$ cat config.mk
export PLATFORM = asap7
export DESIGN_NAME = alu_arbiter
export DESIGN_NICKNAME = d
export VERILOG_FILES = /design/src/rtl/alu_pkg.sv /design/src/rtl/rr_arb2.sv /design/src/rtl/alu_arbiter.sv
export SDC_FILE = /design/constraint.sdc
export NUM_CORES = 1
export LEC_CHECK = 0
export ABC_AREA = 1
export BUFFER_PORTS_ARGS = -buffer_cell BUFx4_ASAP7_75t_R
export CAP_MARGIN = 5
export CORE_ASPECT_RATIO = 1.4
export CORE_MARGIN = 2.5
export CORE_UTILIZATION = 50
export CORNER = TC
export DETAILED_ROUTE_END_ITERATION = 7
export PLACE_DENSITY = 0.81
export SLEW_MARGIN = 20
export SYNTH_ARGS = -nofsm -noshare
export SYNTH_HDL_FRONTEND = slang
export SYNTH_SLANG_ARGS = --single-unit
$ cat constraint.sdc
# times in ps, capacitances in fF
create_clock -name clk -period 400 [get_ports clk]
set_input_delay 120 -clock clk [delete_from_list [all_inputs] [get_ports clk]]
set_output_delay 120 -clock clk [all_outputs]
set_load 2 [all_outputs]
$ cat src/rtl/alu_pkg.sv
// Shared opcode constants, FSM state encoding and defaults for the shared-ALU arbiter.
package alu_pkg;

    localparam int unsigned OP_W        = 4;
    localparam int unsigned MUL_LAT_DEF = 3;

    localparam logic [OP_W-1:0] ALU_ADD = 4'd0;
    localparam logic [OP_W-1:0] ALU_SUB = 4'd1;
    localparam logic [OP_W-1:0] ALU_MUL = 4'd2;
    localparam logic [OP_W-1:0] ALU_AND = 4'd3;
    localparam logic [OP_W-1:0] ALU_OR  = 4'd4;

    typedef enum logic [1:0] {
        IDLE = 2'd0,
        EXEC = 2'd1,
        RESP = 2'd2
    } state_t;

    // Only MUL uses the long latency; every other code completes in one cycle.
    function automatic logic is_mul(input logic [OP_W-1:0] op);
        return op == ALU_MUL;
    endfunction

endpackage

$ cat src/rtl/rr_arb2.sv
// Two-way round-robin grant: on contention, the requester not granted last wins.
module rr_arb2 (
    input  logic [1:0] req,
    input  logic       last_grant,
    input  logic       en,
    output logic       grant_valid,
    output logic       grant_id
);

    assign grant_valid = en && (req != 2'b00);

    always_comb begin
        grant_id = req[1];
        if (req == 2'b11) begin
            grant_id = ~last_grant;
        end
    end

endmodule

$ cat src/rtl/alu_arbiter.sv
// Shares one external ALU between two requesters: arbitrate, hold operands for the
// opcode latency, capture the result and return it on a tagged response channel.
module alu_arbiter
    import alu_pkg::*;
#(
    parameter int unsigned WIDTH   = 32,
    parameter int unsigned MUL_LAT = MUL_LAT_DEF
) (
    input  logic             clk,
    input  logic             rst_n,

    input  logic             req0_valid,
    output logic             req0_ready,
    input  logic [OP_W-1:0]  req0_op,
    input  logic [WIDTH-1:0] req0_a,
    input  logic [WIDTH-1:0] req0_b,

    input  logic             req1_valid,
    output logic             req1_ready,
    input  logic [OP_W-1:0]  req1_op,
    input  logic [WIDTH-1:0] req1_a,
    input  logic [WIDTH-1:0] req1_b,

    output logic             rsp_valid,
    input  logic             rsp_ready,
    output logic             rsp_id,
    output logic [WIDTH-1:0] rsp_result,
    output logic             rsp_zero,
    output logic             rsp_overflow,

    output logic [OP_W-1:0]  alu_control,
    output logic [WIDTH-1:0] alu_oper1,
    output logic [WIDTH-1:0] alu_oper2,
    input  logic [WIDTH-1:0] alu_result,
    input  logic             alu_overflow,

    output logic             busy
);

    localparam int unsigned CNT_W = $clog2(MUL_LAT) + 1;

    state_t           state;
    state_t           state_nxt;
    logic [CNT_W-1:0] cnt;
    logic             last_grant;

    logic             arb_en_c;
    logic             grant_valid;
    logic             grant_id;
    logic [OP_W-1:0]  sel_op;
    logic [WIDTH-1:0] sel_a;
    logic [WIDTH-1:0] sel_b;
    logic [CNT_W-1:0] lat_m1;

    // Readys depend on the valids in the same cycle and are forced low under reset.
    assign arb_en_c = (state == IDLE) && rst_n;

    rr_arb2 u_rr_arb2 (
        .req         ({req1_valid, req0_valid}),
        .last_grant  (last_grant),
        .en          (arb_en_c),
        .grant_valid (grant_valid),
        .grant_id    (grant_id)
    );

    assign req0_ready = grant_valid && !grant_id;
    assign req1_ready = grant_valid &&  grant_id;

    assign sel_op = grant_id ? req1_op : req0_op;
    assign sel_a  = grant_id ? req1_a  : req0_a;
    assign sel_b  = grant_id ? req1_b  : req0_b;
    assign lat_m1 = is_mul(sel_op) ? CNT_W'(MUL_LAT - 1) : '0;

    assign rsp_valid = (state == RESP);
    assign busy      = (state != IDLE);

    // State register
    always_ff @(posedge clk or negedge rst_n) begin
        if (!rst_n) begin
            state <= IDLE;
        end else begin
            state <= state_nxt;
        end
    end

    // Next-state logic
    always_comb begin
        state_nxt = state;
        case (state)
            IDLE: if (grant_valid)     state_nxt = EXEC;
            EXEC: if (cnt == '0)       state_nxt = RESP;
            RESP: if (rsp_ready)       state_nxt = IDLE;
            default:                   state_nxt = IDLE;
        endcase
    end

    // Operand drive, latency counter and response capture
    always_ff @(posedge clk or negedge rst_n) begin
        if (!rst_n) begin
            alu_control  <= '0;
            alu_oper1    <= '0;
            alu_oper2    <= '0;
            rsp_id       <= 1'b0;
            rsp_result   <= '0;
            rsp_zero     <= 1'b0;
            rsp_overflow <= 1'b0;
            cnt          <= '0;
            last_grant   <= 1'b1;
        end else begin
            case (state)
                IDLE: begin
                    if (grant_valid) begin
                        alu_control <= sel_op;
                        alu_oper1   <= sel_a;
                        alu_oper2   <= sel_b;
                        rsp_id      <= grant_id;
                        last_grant  <= grant_id;
                        cnt         <= lat_m1;
                    end
                end
                EXEC: begin
                    if (cnt == '0) begin
                        rsp_result   <= alu_result;
                        rsp_overflow <= alu_overflow;
                        rsp_zero     <= (alu_result == '0);
                    end else begin
                        cnt <= cnt - CNT_W'(1);
                    end
                end
                default: ;
            endcase
        end
    end

endmodule
==> metrics.yaml <==
clock_tree:
  cts_tree: "done"
  clock_latency_ps: 66
  postCtsSetupBuffers: 0
  numCtsBuffers: 9
  clock-sinks: 109
  cts_root_buf: "BUFx4"
  ctsResizeCount: 0
  clk_pin_slew_ps: 29
  clk_path_buf_depth: 2
  holdBufCountCts: 0
  htreeDepth: 3
detailed_routing:
  drtIter0Drc: 241
  vias: 7006
  detail-route-antenna-nets: 0
  wl_per_cell_um: 2.279
  drcViolationCount: 0
  routed_wl_mm: 2.591
  vias_per_cell: 6.162
  firstDrtPassIters: 6
logic_synthesis:
  synth_most_common_cell: "AO21x1"
  ys.flop_type: "DFFASRHQNx1"
  synth_area_per_cell_um2: 0.1297
  synth-seq-cells: 109
  synth_top_cell_by_area: "DFFASRHQNx1"
  yosys-top-cells-area: "DFFASRHQNx1 (49%), AO21x1 (14%), AND3x1 (8.7%)"
  syn_inst: 653
  yosysSeqAreaShare: 0.4879
  netlist.area_leader.share: 0.4879
  synthArstFlopShare: 1.000
  ys_types: 22
  synth_common_cells: "AO21x1 (139), INVx1 (118), DFFASRHQNx1 (109)"
  netlist_area_um2: 84.70
  yosys_warnings: 1
sta:
  max_slew_margin: 0.2793
  setup_viol: 0
  period_share: 0.9189
  max_freq_ghz: 2.721
  timing.final.max_slew_violations: 0
  tightestPinTransition_ps: 230.6
  hold_viol: 0
  whs_ps: 56.49
  finalCriticalPeriod_ps: 367.6
  tns_ps: 0
  fin_skew_ps: 4.741
  rsz0062_at_grt: "no"
  fin_ws_ps: 32.43
power:
  p_leak_nw: 86.97
  power_density_nw_per_um2: 14490
  irDropWorstVdd_v: 0.007428
  totalPowerFinal_mw: 1.747
global_route:
  first_global_vias: 6817
  gr-total-overflow: 0
  grt_pass1_wl_mm: 3.853
  grt_max_degree: 110
  grt_usage: 0.09402
setup_path:
  critPathKind: "reg -> out"
  critPathTopFamily: "flip-flops"
  critPathBufInv: 2
  cp_slowest_cell: "DFFASRHQNx1"
  crit_path_cell_trace: "NAND2x2 > NOR2x2 > INVx3 > NOR2x2 > BUFx4"
  crit_arrival_ps: 248
  crit_fanout: 3
  crit_required_ps: 280
  cpPeakStageDelay_ps: 80
  startpoint_type: "flop"
  cp_common_cell: "NOR2x2"
  end_kind: "output pin"
job:
  maxCapViolations: 0
placed_design:
  hpwl_mm: 2.089
  portBuffers: 280
  placedCellCount: 1122
  gp_congestion: 0.5597
  dpl-instance-area_um2: 119.0
  dpl_worst_slack_ps: 24.04
floorplan:
  die-area_um2: 326.4
  placementRows: 56
  die_h_um: 20.40
  start_util: 0.5135
  core-area_um2: 164.9
  io_pins: 281
  die_x_um: 16.00
layout:
  nNetsFinal: 1195
  postLayoutCellArea_um2: 120.5
  area_growth_pct: 42.30
  drive_above_1_share: 0.3122
  fillers: 927
  antennaDiodeCount: 0
  fin_cells: 1137
  multi_input_area_um2: 34.66
  seqCellArea_um2: 41.32
  final_util: 0.7307
min_path:
  hp-class: "reg -> reg"
run_status:
  outcome: "finished, final reports clean"
## placed cells by master, fill, tap and decap left out, drive strengths merged
master and n:
AOI22 15, AOI21 3, OR3 4, TIEHI 109, INV 124, NOR2 74, AND3 84, AO21 139
OR2 2, OAI21 9, NAND2 44, OA21 1, BUF 303, DFFASRHQN 109, AND2 5
## routing by layer
metal | wire [µm] | track usage | share of wire
M2 | 714 | 0.1597 | 0.28
M3 | 1115 | 0.1749 | 0.43
M4 | 387 | 0.06080 | 0.15
M5 | 374 | 0.07324 | 0.14
M6 | 0 | 0 | 0
M7 | 0 | 0 | 0
## logic make-up after synthesis
kind of cell | count (synthesis) | synth area share
buffers and inverters | 163 | 0.1024
and+or+nand+nor | 213 | 0.2221
AOI/OAI and AO/OA | 167 | 0.1871
other | 1 | 0.0005164
DFF | 109 | 0.4879
## worst paths after layout
kind,start,endpoint,slack (ps),depth (start not counted)
max in group asynchronous,rst_n,last_grant,217,2
hold reg to reg,cnt[2],cnt[2],56,1
setup reg to reg,state[1],cnt[1],73,6
setup / recovery,state[1],req1_ready,32,5
hold / removal,cnt[2],cnt[2],56,1
min in group asynchronous,rst_n,alu_oper1[31],87,2
## worst register-to-register path: cells and delay by family (launching register included)
kind	cells	stage delay, ps
AND/OR/NAND/NOR	3	79
AO/OA/AOI/OAI	2	102
buffers and inverters	1	48
flip-flops	1	80
## state kept, by name (all words and copies together), names as in the netlist
name,count
alu_oper1,32
cnt,3
rsp_zero,1
alu_control,4
rsp_overflow,1
state,2
rsp_id,1
alu_oper2,32
last_grant,1
rsp_result,32
## layout make-up
cell class,instances,area share
well taps,112,0.02710
clock inverters,3,0.002178
flip-flops and latches,109,0.3429
repair buffers,291,0.2461
tie cells,109,0.03956
clock buffers,12,0.01028
multi-input cells,380,0.2876
inverters,121,0.04440
## power by group
group	internal, mW	switching, mW
clock	0.0580	0.103
sequential	0.522	0.0813
combinational	0.493	0.489
(Power assumes the default switching activity.)
